===== config.mk =====
export PLATFORM = ihp-sg13g2
export DESIGN_NAME = pipeline_hazard_controller
export DESIGN_NICKNAME = d
export VERILOG_FILES = /design/src/rtl/pipeline_hazard_controller.sv
export SDC_FILE = /design/constraint.sdc
export NUM_CORES = 1
export LEC_CHECK = 0
export BUFFER_PORTS_ARGS = -buffer_cell sg13g2_buf_2
export CELL_PAD_IN_SITES_DETAIL_PLACEMENT = 0
export CELL_PAD_IN_SITES_GLOBAL_PLACEMENT = 2
export CORE_MARGIN = 20
export CORE_UTILIZATION = 38
export DETAILED_ROUTE_END_ITERATION = 12
export PLACE_DENSITY = 0.95
export SYNTH_ARGS = -nofsm -noshare
export SYNTH_HDL_FRONTEND = slang
export SYNTH_SLANG_ARGS = --single-unit

===== constraint.sdc =====
create_clock -name clk -period 2.57 [get_ports clk]
set_input_delay 0.1285 -clock clk [delete_from_list [all_inputs] [get_ports clk]]
set_output_delay 0.1285 -clock clk [all_outputs]
set_load 0.01 [all_outputs]

===== src/rtl/pipeline_hazard_controller.sv =====
// Pipeline hazard controller: arbitrates branch flushes, multi-cycle EX freezes,
// load-use stalls and halt requests, and keeps saturating performance counters.
//
// Ports:
//   clk          rising-edge clock for all state
//   reset        asynchronous active-high reset
//   stall_req    load-use hazard flag (ID vs EX load)
//   branch_taken branch/jump resolved taken in EX this cycle
//   mdu_start    multi-cycle multiply/divide op in EX this cycle
//   halt_req     halt instruction present in ID
//   resume       single-cycle pulse releasing HALTED
//   clr_cnt      synchronous clear of both performance counters
//   pc_write, if_id_write, id_ex_write      write enables (1 = update)
//   if_id_flush, id_ex_flush, ex_mem_flush  bubble insertion
//   halted       high while in HALTED
//   stall_cnt    saturating count of stall/freeze cycles
//   flush_cnt    saturating count of branch flushes
module pipeline_hazard_controller #(
  parameter int unsigned MULT_LATENCY = 4
) (
  input  logic        clk,
  input  logic        reset,
  input  logic        stall_req,
  input  logic        branch_taken,
  input  logic        mdu_start,
  input  logic        halt_req,
  input  logic        resume,
  input  logic        clr_cnt,
  output logic        pc_write,
  output logic        if_id_write,
  output logic        id_ex_write,
  output logic        if_id_flush,
  output logic        id_ex_flush,
  output logic        ex_mem_flush,
  output logic        halted,
  output logic [15:0] stall_cnt,
  output logic [15:0] flush_cnt
);

  localparam int unsigned CNT_W  = 16;
  localparam int unsigned WAIT_W = 4;
  localparam logic [WAIT_W-1:0] WAIT_LOAD = WAIT_W'(MULT_LATENCY - 1);
  localparam logic [CNT_W-1:0]  CNT_MAX   = '1;

  typedef enum logic [1:0] {
    ST_RUN    = 2'd0,
    ST_WAIT   = 2'd1,
    ST_HALTED = 2'd2
  } state_e;

  state_e              state_q, state_d;
  logic [WAIT_W-1:0]   wait_cnt_q, wait_cnt_d;
  logic [CNT_W-1:0]    stall_cnt_q, stall_cnt_d;
  logic [CNT_W-1:0]    flush_cnt_q, flush_cnt_d;
  logic                stall_inc, flush_inc;

  // State and counter registers
  always_ff @(posedge clk or posedge reset) begin
    if (reset) begin
      state_q     <= ST_RUN;
      wait_cnt_q  <= '0;
      stall_cnt_q <= '0;
      flush_cnt_q <= '0;
    end else begin
      state_q     <= state_d;
      wait_cnt_q  <= wait_cnt_d;
      stall_cnt_q <= stall_cnt_d;
      flush_cnt_q <= flush_cnt_d;
    end
  end

  // Next-state and Mealy outputs; reset forces defaults even if inputs are active
  always_comb begin
    state_d      = state_q;
    wait_cnt_d   = wait_cnt_q;
    pc_write     = 1'b1;
    if_id_write  = 1'b1;
    id_ex_write  = 1'b1;
    if_id_flush  = 1'b0;
    id_ex_flush  = 1'b0;
    ex_mem_flush = 1'b0;
    halted       = 1'b0;
    stall_inc    = 1'b0;
    flush_inc    = 1'b0;

    if (!reset) begin
      unique case (state_q)
        ST_RUN: begin
          if (branch_taken) begin
            if_id_flush = 1'b1;
            id_ex_flush = 1'b1;
            flush_inc   = 1'b1;
          end else if (mdu_start) begin
            pc_write     = 1'b0;
            if_id_write  = 1'b0;
            id_ex_write  = 1'b0;
            ex_mem_flush = 1'b1;
            stall_inc    = 1'b1;
            wait_cnt_d   = WAIT_LOAD;
            state_d      = ST_WAIT;
          end else if (stall_req) begin
            pc_write    = 1'b0;
            if_id_write = 1'b0;
            id_ex_flush = 1'b1;
            stall_inc   = 1'b1;
          end else if (halt_req) begin
            pc_write    = 1'b0;
            if_id_write = 1'b0;
            id_ex_flush = 1'b1;
            state_d     = ST_HALTED;
          end
        end
        ST_WAIT: begin
          // Start cycle plus MULT_LATENCY-1 wait cycles gives the full freeze
          pc_write     = 1'b0;
          if_id_write  = 1'b0;
          id_ex_write  = 1'b0;
          ex_mem_flush = 1'b1;
          stall_inc    = 1'b1;
          if (wait_cnt_q == WAIT_W'(1)) begin
            state_d = ST_RUN;
          end else begin
            wait_cnt_d = wait_cnt_q - WAIT_W'(1);
          end
        end
        ST_HALTED: begin
          pc_write    = 1'b0;
          if_id_write = 1'b0;
          id_ex_write = 1'b0;
          halted      = 1'b1;
          if (resume) begin
            state_d = ST_RUN;
          end
        end
        default: begin
          state_d = ST_RUN;
        end
      endcase
    end
  end

  // Saturating counters; clear wins over increment
  always_comb begin
    stall_cnt_d = stall_cnt_q;
    flush_cnt_d = flush_cnt_q;
    if (clr_cnt) begin
      stall_cnt_d = '0;
      flush_cnt_d = '0;
    end else begin
      if (stall_inc && (stall_cnt_q != CNT_MAX)) begin
        stall_cnt_d = stall_cnt_q + CNT_W'(1);
      end
      if (flush_inc && (flush_cnt_q != CNT_MAX)) begin
        flush_cnt_d = flush_cnt_q + CNT_W'(1);
      end
    end
  end

  assign stall_cnt = stall_cnt_q;
  assign flush_cnt = flush_cnt_q;

endmodule


==> After elaboration in Yosys (flattened, before gate mapping) <==
Cells that the tools add are included.
{ "word_totals": {"out_inout_bits": 39, "input_bits": 8, "elab_cells": 74, "regBits": 38} }
{ "op_classes": {"n_mux": 45, "n_eq_ne": 12, "n_addsub": 3, "n_reduce_logical": 9, "bitwise": 1} }
{ "ops": {"columns": ["operator", "n"], "rows": [
  ["two-way mux 16 bit", 4],
  ["adder 16 x 1 -> 16 bit, second input constant", 2],
  ["!= test 16 bit, second input constant", 2],
  ["two-way mux 1 bit", 26],
  ["two-way mux 2 bit", 6],
  ["two-way mux 4 bit", 3],
  ["!= test 2 bit, second input constant", 5],
  ["case mux 1 bit (2 select lines)", 4],
  ["case mux 4 bit (2 select lines)", 1],
  ["!= test 3 bit, second input constant", 2],
  ["case mux 2 bit (3 select lines)", 1],
  ["AND reduction 6 bit", 1],
  ["nonzero test 2 bit", 3],
  ["AND reduction 5 bit", 1],
  ["equality test 4 x 1 -> 1 bit, second input constant", 1],
  ["subtractor 4 x 1 -> 4 bit, second input constant", 1],
  ["equality test 2 x 1 -> 1 bit, second input constant", 1],
  ["equality test 2 bit, second input constant", 1],
  ["logical AND 1 bit", 2],
  ["logical NOT 2 bit", 1],
  ["OR reduction 2 bit", 1],
  ["NOT 1 bit", 1]
]} }

==> Depth between registers and ports, before layout <==
Gate-level depths: netlist (run 1).
{ "depth": {"word_depth": 8, "mapped_depth": 6} }

==> Worst setup path after synthesis (run 1) <==
Ideal clock, no wire load.
{ "synth_path": {"path_kind": "in2reg", "startpoint": "input reset", "endpoint": "register state_q[0]", "setup_slack_ns": 1.410, "setup_time_ns": 0.127, "arrival_ns": 1.033, "stages": 4, "n_path_buf": 0, "required_ns": 2.443, "cell_sequence": "inv_1 > nand2_1 > mux2_1 > o21ai_1"} }
{ "synth_via": {"elab_chain_len": 2} }
{ "synth_lines": {"columns": ["item", "line", "rtl"], "rows": [
  ["from (decl)", "22", "input logic reset,"],
  ["NOT 1 bit (no source line)", null, null],
  ["AND reduction 6 bit (no source line)", null, null],
  ["to (signal assigned)", "65", "state_q <= state_d;"],
  ["to (decl)", "51", "state_e state_q, state_d;"]
]} }
No other way between the ends.
A chain may end at the register's enable or synchronous reset.

==> Worst setup path after layout (run 1) <==
{ "layout_path": {"startpoint": "register state_q[0]", "endpoint": "register stall_cnt_q[7], in the netlist stall_cnt[7]"} }
{ "layout_via": {"elab_chain_len": 5, "elab_cells_between_ends": 6, "classes_between": "eq/ne: 1; mux: 2; reduce/logical: 3"} }
{ "layout_lines": {"columns": ["item", "line", "rtl"], "rows": [
  ["equality test 2 x 1 -> 1 bit or logical NOT 2 bit (tied branches)", "87", "unique case (state_q)"],
  ["case mux 1 bit (2 select lines) (*)", "87", null],
  ["two-way mux 1 bit (*)", "86", "if (!reset) begin"],
  ["logical AND 1 bit (*)", "150", "if (stall_inc && (stall_cnt_q != CNT_MAX)) begin"],
  ["nonzero test 2 bit (no source line) (*)", null, null],
  ["to (signal assigned)", "67", "stall_cnt_q <= stall_cnt_d;"],
  ["to (decl)", "53", "logic [CNT_W-1:0] stall_cnt_q, stall_cnt_d;"]
]} }
Every way passes the cells marked *; elsewhere a longest branch is shown, timed or not.

==> flow_summary.ini, run 1 <==
[clock_network]
cts-resized-gates = 0
insertion_delay_ps = 230
tritoncts = built
hold_buffers = 0
cts.clk_slew.worst_paths_ps = 40
clkSinkCount = 38
cts_made_buffers = 9
postCtsSetupBuffers = 0
htreeDepth = 3
root_buffer = buf_4
cts.path.max_buffers = 2

[power]
ir_drop_uv = 2300
cellLeakagePower_nw = 357
power_per_cell_area_mw_per_mm2 = 272
p_total_mw = 1.25

[cells_and_area]
drive_gt1_frac = 0.202
layout.nets = 334
nFillCells = 638
antenna_cells = 0
area_growth_pct = 14.0

[setup_path]
r2r_cells = 5
timing.rr.start = state_q[0]$_DFFE_PP0P_
r2r-end = stall_cnt[7]$_DFFE_PP0P_
worstSetupPathType = reg -> reg
endpoint = stall_cnt[7]$_DFFE_PP0P_
worstSetupEndpointType = flop
cp.arrival_ps = 1550
required_ps = 2680
setup.worst_path.start = state_q[0]$_DFFE_PP0P_
cp-start-kind = flop
r2r_slack_ps = 1130
cp_max_fo = 8

[sta]
slew_headroom = 0.846
setup_tns_ps = 0
grt_setup_unrepaired = no
skew_ps = 5.97
max_freq_mhz = 697
drv_fanout = 0
setup_violations = 0
finalCritPeriodShare = 0.558
fin_ws_ps = 1130
slew_violations = 0
hold_viol = 0
tightest_slew_ps = 385
post-route-min-period_ps = 1440
whs_ps = 35.3

[die]
initial_core_util = 0.399
dieHeight_um = 143
core_area_mm2 = 0.0101
ioPinCount = 47
die_area_mm2 = 0.0204
die-width_um = 143
core.rowCount = 26
tap-cell-count = 0

[synthesis]
synth.cell_area_mm2 = 0.00403
yosysWarnings = 1
synthesis.nets = 274
synth_cells = 266
synth_ff_type = dfrbpq_1
synth-seq-cells = 38
ys_seq_area_frac = 0.462
synth_area_per_cell_um2 = 15.1
ys_types = 28

[global_route]
grt_start_max_net_pins = 9
grt_overflow = 0
grt.total_usage = 0.0545
grt_pass1_vias = 2130
antenna_found_initial = 0
grt_first_pass_wirelength_um = 12600

[detailed_routing]
viasPerCell = 6.42
routed_wirelength_um = 7900
num_vias = 2092
wl_per_cell_um = 24.2
drc = 0
drt-initial-drc-count = 93
first_pass_iters = 4
antenna_left = 0

[place]
io_buffers = 46
hpwlAfterDp_um = 6170
dp_slack_ps = 1150
place.gp.congestion = 0.512

[status]
status = completed

[flow_run]
drv_cap = 0

[min_path]
hp-class = in -> reg
==> per-layer routing <==
layer | wire [um] | part of all wire | track usage
Metal2 | 4210 | 0.53 | 0.136
Metal5 | 10 | 0.0013 | 0
Metal4 | 47 | 0.0059 | 0
Metal3 | 3630 | 0.46 | 0.0879
==> state kept, by name, summed over array words and instances, names as in the netlist <==
register and count:
flush_cnt 16, state_q 2, stall_cnt 16, wait_cnt_q 4
==> per-stage QoR <==
stage / area [um^2] / util / instances
after floorplan: 4030 / - / 266
after global placement: 4450 / 0.441 / 315
after CTS: 4590 / 0.455 / 326
after detailed placement: 4450 / 0.441 / 315
after global routing: 4590 / 0.455 / 326
final: 4590 / 0.455 / 326
==> layout by cell type (no fill, tap or decap), types with 4 or more instances in the layout <==
| master | count |
|---|---|
| buf_2 | 46 |
| dfrbpq_1 | 38 |
| inv_1 | 32 |
| nor2_1 | 22 |
| nand2_1 | 20 |
| a21oi_1 | 20 |
| nand3_1 | 17 |
| nor3_1 | 17 |
| o21ai_1 | 15 |
| buf_1 | 15 |
| nand4_1 | 12 |
| a221oi_1 | 12 |
| nor2b_1 | 9 |
| buf_4 | 9 |
| mux2_1 | 7 |
| nor4_1 | 6 |
| nor3_2 | 5 |
| and2_1 | 4 |
==> synthesized netlist by cell type, drive strengths merged, types with 12 or more instances <==
cell type	n	area [um^2]
inv	30	163
nand4	12	131
buf	12	103
nand3	17	154
a221oi	12	174
nor2	23	171
nor3	22	236
dfrbpq	38	1860
nand2	20	145
a21oi	20	181
o21ai	15	136
==> logic make-up after synthesis <==
group,synth area share
buf+inv,0.0662
mux,0.0315
simple gates,0.318
compound gates,0.122
flops,0.462
==> worst min path at each step <==
stage	to	slack, ps	depth (start not counted)	from
2_1_floorplan	state_q[0]$_DFFE_PP0P_	230	2	reset
3_3_place_gp	flush_cnt[15]$_DFFE_PP0P_	270	2	clr_cnt
3_5_place_dp	flush_cnt[15]$_DFFE_PP0P_	270	2	clr_cnt
4_1_cts	flush_cnt[15]$_DFFE_PP0P_	40	2	clr_cnt
5_1_grt	flush_cnt[15]$_DFFE_PP0P_	30	2	clr_cnt
6_report	flush_cnt[15]$_DFFE_PP0P_	40	2	clr_cnt
==> power breakdown <==
group | internal, mW | switching [mW] | total [mW]
logic | 0.0460 | 0.0680 | 0.114
registers | 0.841 | 0.0230 | 0.864
clock network | 0.131 | 0.139 | 0.270
==> worst max-delay path: stages, from the launching register on <==
cell      delay (ps)
dfrbpq_1         200
buf_1            150
or3_1            150
nand3_1          280
nor3_2           320
mux2_1           220
==> final cells by class <==
type	instances	area, um^2	share of cell area
clock inverter	2	10.9	0.00237
timing repair buffer	61	526	0.115
clock buffer	9	131	0.0284
multi-input combinational	186	1900	0.414
sequential	38	1860	0.405
inverter	30	163	0.0355
Note: power is estimated with default switching activity, not from simulation.
==> inputs of run 2 (changes only) <==
--- a/config.mk
+++ b/config.mk
@@ -5,13 +5,14 @@
 export SDC_FILE = /design/constraint.sdc
 export NUM_CORES = 1
 export LEC_CHECK = 0
+export ABC_AREA = 1
 export BUFFER_PORTS_ARGS = -buffer_cell sg13g2_buf_2
 export CELL_PAD_IN_SITES_DETAIL_PLACEMENT = 0
 export CELL_PAD_IN_SITES_GLOBAL_PLACEMENT = 2
 export CORE_MARGIN = 20
-export CORE_UTILIZATION = 38
+export CORE_UTILIZATION = 34
 export DETAILED_ROUTE_END_ITERATION = 12
-export PLACE_DENSITY = 0.95
+export PLACE_DENSITY = 0.89
 export SYNTH_ARGS = -nofsm -noshare
 export SYNTH_HDL_FRONTEND = slang
 export SYNTH_SLANG_ARGS = --single-unit
==> constraint.sdc (replaced) <==
create_clock -name clk -period 1.4 [get_ports clk]
set_input_delay 0.07 -clock clk [delete_from_list [all_inputs] [get_ports clk]]
set_output_delay 0.07 -clock clk [all_outputs]
set_load 0.01 [all_outputs]
==> run 2 against run 1 <==
Clock skew down 2.2 ps; clock power up 96%; power up 110%; hold slack worse by 5.8 ps; via count up 9.8%; first-iteration DRC count up 14%; maximum frequency down 5.3%; synthesized cell count up 15%; the run now ends with setup timing unresolved; final area up 21%; largest cell class unchanged; sequential share of layout area down 6.9 points; critical path depth up 13.
==> flow_summary.ini, run 2 <==
[detailed_routing]
routed-wl-metal4_um = 164
wl_per_cell_um = 19.9
routedLengthmetal2_um = 4670
viasPerCell = 5.16
metal3_length_um = 4020
first_pass_iters = 4
routed_wirelength_um = 8850
drt-initial-drc-count = 106
antenna_left = 0
drc = 0
num_vias = 2297

[status]
violations = setup timing
status = finished, violations left

[clock_network]
cts.path.max_buffers = 2
htreeDepth = 3
insertion_delay_ps = 230
tritoncts = built
cts.clk_slew.worst_paths_ps = 40
cts_made_buffers = 9
clkSinkCount = 38
root_buffer = buf_4

[synthesis]
synth_most_common_cell = nand2_1
synth_area_per_cell_um2 = 13.5
yosys.area.top_type_share = 0.454
synthTopCellsByCount = nand2_1, dfrbpq_1, inv_1, nor2_1, nand3_1
ys_types = 26
synth_top_area_cell = dfrbpq_1
ys_seq_area_frac = 0.454
yosys-top-cells-area = dfrbpq_1, nand2_1, nand3_1
synth_cells = 305
yosysWarnings = 1
synth.cell_area_mm2 = 0.00410
synth_ff_type = dfrbpq_1
synth-seq-cells = 38
synthesis.nets = 313

[global_route]
grt_start_max_net_pins = 9
antenna_found_initial = 0
grt.total_usage = 0.0539
grt_first_pass_wirelength_um = 13500
grt_pass1_vias = 2235
grt_overflow = 0

[min_path]
hp-start = mdu_start
hp-class = in -> reg

[die]
core.rowCount = 28
initial_core_util = 0.354
ioPinCount = 47
core_area_mm2 = 0.0116
dieHeight_um = 150
tap-cell-count = 0
die-width_um = 150
die_area_mm2 = 0.0225

[cells_and_area]
area.sequential_mm2 = 0.00187
nFillCells = 733
layout.nets = 449
multi_input_area_mm2 = 0.00206
drive_gt1_frac = 0.306
antenna_cells = 0
area_growth_pct = 36.0
final_cells = 445
mostFrequentLayoutCells = buf_1, buf_2, nand2_2
layout_commonest_cell = buf_1
utilization = 0.482

[place]
hpwlAfterDp_um = 6550
io_buffers = 46
place.gp.congestion = 0.530
dp_cells = 394

[setup_path]
setup.worst_path.start = flush_cnt[1]$_DFFE_PP0P_
worstSetupPathType = reg -> reg
worstSetupEndpointType = flop
r2r_cells = 18
timing.rr.start = flush_cnt[1]$_DFFE_PP0P_
cp_max_fo = 3
r2r-end = flush_cnt[13]$_DFFE_PP0P_
r2r_slack_ps = -110
cp-start-kind = flop
required_ps = 1520
cp.arrival_ps = 1630
endpoint = flush_cnt[13]$_DFFE_PP0P_

[sta]
fin_ws_ps = -115
drv_fanout = 0
finalCritPeriodShare = 1.08
grt_setup_unrepaired = yes
max_freq_mhz = 660
slew_headroom = 0.875
skew_ps = 3.78
hold_viol = 0
slew_violations = 0
setup_violations = 31
post-route-min-period_ps = 1510
tightest_slew_ps = 313

[power]
power_per_cell_area_mw_per_mm2 = 477
ir_drop_uv = 9670
cellLeakagePower_nw = 397

[flow_run]
drv_cap = 0
## run 2: final cells by class
class | instances | share of cell area
multi-input combinational | 216 | 0.370
sequential | 38 | 0.336
timing repair buffer | 137 | 0.225
inverter | 39 | 0.0390
clock buffer | 13 | 0.0286
clock inverter | 2 | 0.00195
## run 2: logic make-up (layout without fill, tap and decap cells)
logic type	count (synthesis)	count (layout)	share of synthesized area
buffers and inverters	51	191	0.0858
AND/OR/NAND/NOR	185	185	0.381
XOR/XNOR	6	6	0.0212
AO/OA/AOI/OAI	25	25	0.0579
flip-flops	38	38	0.454
## run 2: routing by layer
layer	track usage	share of wire
Metal2	0.136	0.53
Metal3	0.0856	0.45
Metal5	0	0
Metal4	0	0.019
## run 2: how the worst min path moves through the flow
stage                        endpoint  slack, ps  cells after the start
6_report       state_q[0]$_DFFE_PP0P_         30                      3
5_1_grt        state_q[0]$_DFFE_PP0P_         10                      3
4_1_cts        state_q[0]$_DFFE_PP0P_         20                      3
3_5_place_dp   state_q[0]$_DFFE_PP0P_        270                      3
3_3_place_gp   state_q[0]$_DFFE_PP0P_        260                      3
2_1_floorplan  state_q[0]$_DFFE_PP0P_        170                      2
## run 2: through the flow
step | cell area, um^2 | setup TNS, ps | setup slack, ps | power [mW] | hold slack (ps)
finish | 5580 | -2200 | -115 | 2.66 | 29.5
floorplan | 4180 | -4660 | -271 | 1.96 | 173
global placement | 4930 | -1620 | -128 | 2.13 | 260
CTS | 5300 | -1370 | -94.9 | 2.68 | 20.4
global route | 5580 | -6400 | -244 | 2.79 | 14.6
detailed placement | 4930 | -1670 | -133 | 2.14 | 265
## run 2: what timing repair did
action                     in CTS  in global routing
gates resized for setup        10                 30
setup endpoints to repair      26                 31
setup buffers                  20                 18
hold buffers                    0                  0
gates cloned                    0                  0
hold endpoints to repair        0                  0
pin swaps                       1                  4
## run 2: report_power, final
part / internal, mW / switching (mW)
registers: 1.59 / 0.0473
logic: 0.200 / 0.295
clock network: 0.272 / 0.256
## run 2: worst max-delay path: stages, from the launching register on
cell,delay (ps)
dfrbpq_2,190
nand2_2,60
nor2b_2,60
nand2_2,60
nor2b_2,70
nand2_2,60
nor2b_2,60
nand2_2,60
nor2b_2,70
nand2_2,70
buf_1,70
buf_2,80
nor2_2,70
nand2_2,80
nor2b_1,90
nor2_1,60
nor3_2,80
nand2_2,70
nand2_2,30
==> inputs of run 3 (changes only) <==
--- a/config.mk
+++ b/config.mk
@@ -10,9 +10,10 @@
 export CELL_PAD_IN_SITES_DETAIL_PLACEMENT = 0
 export CELL_PAD_IN_SITES_GLOBAL_PLACEMENT = 2
 export CORE_MARGIN = 20
-export CORE_UTILIZATION = 34
+export CORE_UTILIZATION = 37
+export CTS_CLUSTER_DIAMETER = 200
 export DETAILED_ROUTE_END_ITERATION = 12
-export PLACE_DENSITY = 0.89
+export PLACE_DENSITY = 0.95
 export SYNTH_ARGS = -nofsm -noshare
 export SYNTH_HDL_FRONTEND = slang
 export SYNTH_SLANG_ARGS = --single-unit
==> constraint.sdc (replaced) <==
create_clock -name clk -period 2 [get_ports clk]
set_input_delay 0.1 -clock clk [delete_from_list [all_inputs] [get_ports clk]]
set_output_delay 0.1 -clock clk [all_outputs]
set_load 0.01 [all_outputs]
==> run 3 against run 2 <==
The run now ends clean; routed wire length is 13% lower; final area decreased by 15%; final cell count is 15% lower; hold slack better by 24 ps; clock skew increased by 1.1 ps; via count fell by 7.1%; register-to-register slack improved by 300 ps; combinational power shrank 42%; die area fell by 6.0%; critical path type unchanged; largest power group unchanged; highest routed layer unchanged.
==> flow_summary.ini, run 3 (synthesis gave the netlist of run 2 again) <==
[cells_and_area]
final_cells = 378
antenna_cells = 0
layout.nets = 386
area_growth_pct = 15.5
layout_commonest_cell = nand2_1
mostFrequentLayoutCells = nand2_1, buf_2, inv_1
fin_area_mm2 = 0.00474
drive_gt1_frac = 0.196

[clock_network]
cts.clk_slew.worst_paths_ps = 40
clkSinkCount = 38
root_buffer = buf_4
htreeDepth = 3
cts_made_buffers = 9
tritoncts = built
insertion_delay_ps = 230
hold_buffers = 0
cts.path.max_buffers = 2

[status]
status = completed

[setup_path]
slowest_stage = dfrbpq_1
cp_max_fo = 6
worstSetupPathType = reg -> reg
worstSetupEndpointType = flop
crit_chain = nand2_1 > nor2b_2 > nand2_1 > nor2b_2 > nand2_1 > nor2b_2 > nand2_1 > nor2b_1 > nand2_2 > nor3_2 > nand4_1 > nand2_2 > buf_1 > nand3_1 > nand2_1
cp.arrival_ps = 1930
worstPathBufferInverterCount = 1
crit_top_cell = nand2_1
cp_top_family = simple AND/OR/NAND/NOR gates
cp-start-kind = flop
required_ps = 2110
worst_path_largest_cell_delay_ps = 230

[place]
placed_area_mm2 = 0.00456
hpwlAfterDp_um = 6020
dp_cells = 363
io_buffers = 46
place.gp.congestion = 0.527

[detailed_routing]
first_pass_iters = 4
num_vias = 2135
drc = 0
wl_per_cell_um = 20.3
viasPerCell = 5.65
drt-initial-drc-count = 90
antenna_left = 0
routed_wirelength_um = 7680

[sta]
tightest_slew_ps = 414
post-route-min-period_ps = 1820
setup_violations = 0
finalCritPeriodShare = 0.909
max_freq_mhz = 550
hold_viol = 0
drv_fanout = 0
skew_ps = 4.87
slew_headroom = 0.835
slew_violations = 0

[global_route]
antenna_found_initial = 0
grt_overflow = 0
grt_start_max_net_pins = 9
grt_first_pass_wirelength_um = 12500
grt.total_usage = 0.0506
grt_pass1_vias = 2157

[power]
ir_drop_uv = 3570
power_per_cell_area_mw_per_mm2 = 373
p_total_mw = 1.77
cellLeakagePower_nw = 385

[die]
die-width_um = 145
core_area_mm2 = 0.0107
initial_core_util = 0.382
die_area_mm2 = 0.0211
dieHeight_um = 145
tap-cell-count = 0
ioPinCount = 47
core.rowCount = 27

[flow_run]
drv_cap = 0

[min_path]
hp-class = in -> reg
==> run 3: final timing paths <==
path	to	cells after the start	slack, ps	start
worst min-delay path	state_q[0]$_DFFE_PP0P_	3	50	mdu_start
worst min register to register	stall_cnt[8]$_DFFE_PP0P_	2	310	stall_cnt[8]$_DFFE_PP0P_
max in group asynchronous	flush_cnt[4]$_DFFE_PP0P_	5	1020	reset
worst max register to register	flush_cnt[7]$_DFFE_PP0P_	15	180	flush_cnt[0]$_DFFE_PP0P_
min in group asynchronous	state_q[1]$_DFFE_PP0P_	2	170	reset
worst max-delay path	flush_cnt[7]$_DFFE_PP0P_	15	180	flush_cnt[0]$_DFFE_PP0P_
==> run 3: cell type report <==
class | instances | area [um^2]
Fill cell | 697 | 5990
Sequential cell | 38 | 1860
Inverter | 39 | 214
Multi-Input combinational cell | 216 | 1900
Clock inverter | 2 | 10.9
Timing Repair Buffer | 74 | 624
Clock buffer | 9 | 131
==> run 3: what timing repair did <==
action	4_1_cts	5_1_grt
resized for setup	0	4
setup buffers	0	4
setup endpoints to repair	0	22
==> run 3: metal layers <==
metal | wire [um] | global-route usage
Metal4 | 34 | 0
Metal3 | 3630 | 0.0832
Metal2 | 4020 | 0.124
Metal5 | 0 | 0
==> run 3: report_power, final <==
part	total (mW)	switching, mW	internal [mW]
Sequential	1.15	0.0369	1.11
Combinational	0.289	0.183	0.105
Clock	0.334	0.166	0.168
==> run 3: per-stage QoR <==
stage / util / setup slack (ps) / hold WS [ps] / TNS (ps)
floorplan: - / 302 / 203 / 0
finish: 0.442 / 181 / 54.0 / 0
global route: 0.442 / -6.48 / 66.4 / -6.48
detailed placement: 0.425 / 126 / 290 / 0
CTS: 0.438 / 112 / 47.9 / 0
global placement: 0.425 / 202 / 279 / 0
==> run 3: worst reg2reg max path, stage by stage (launching register included) <==
cell and delay (ps):
dfrbpq_1 230, nand2_1 90, nor2b_2 80, nand2_1 90, nor2b_2 80, nand2_1 90, nor2b_2 80, nand2_1 80
nor2b_1 130, nand2_2 100, nor3_2 120, nand4_1 180, nand2_2 70, buf_1 150, nand3_1 100, nand2_1 60
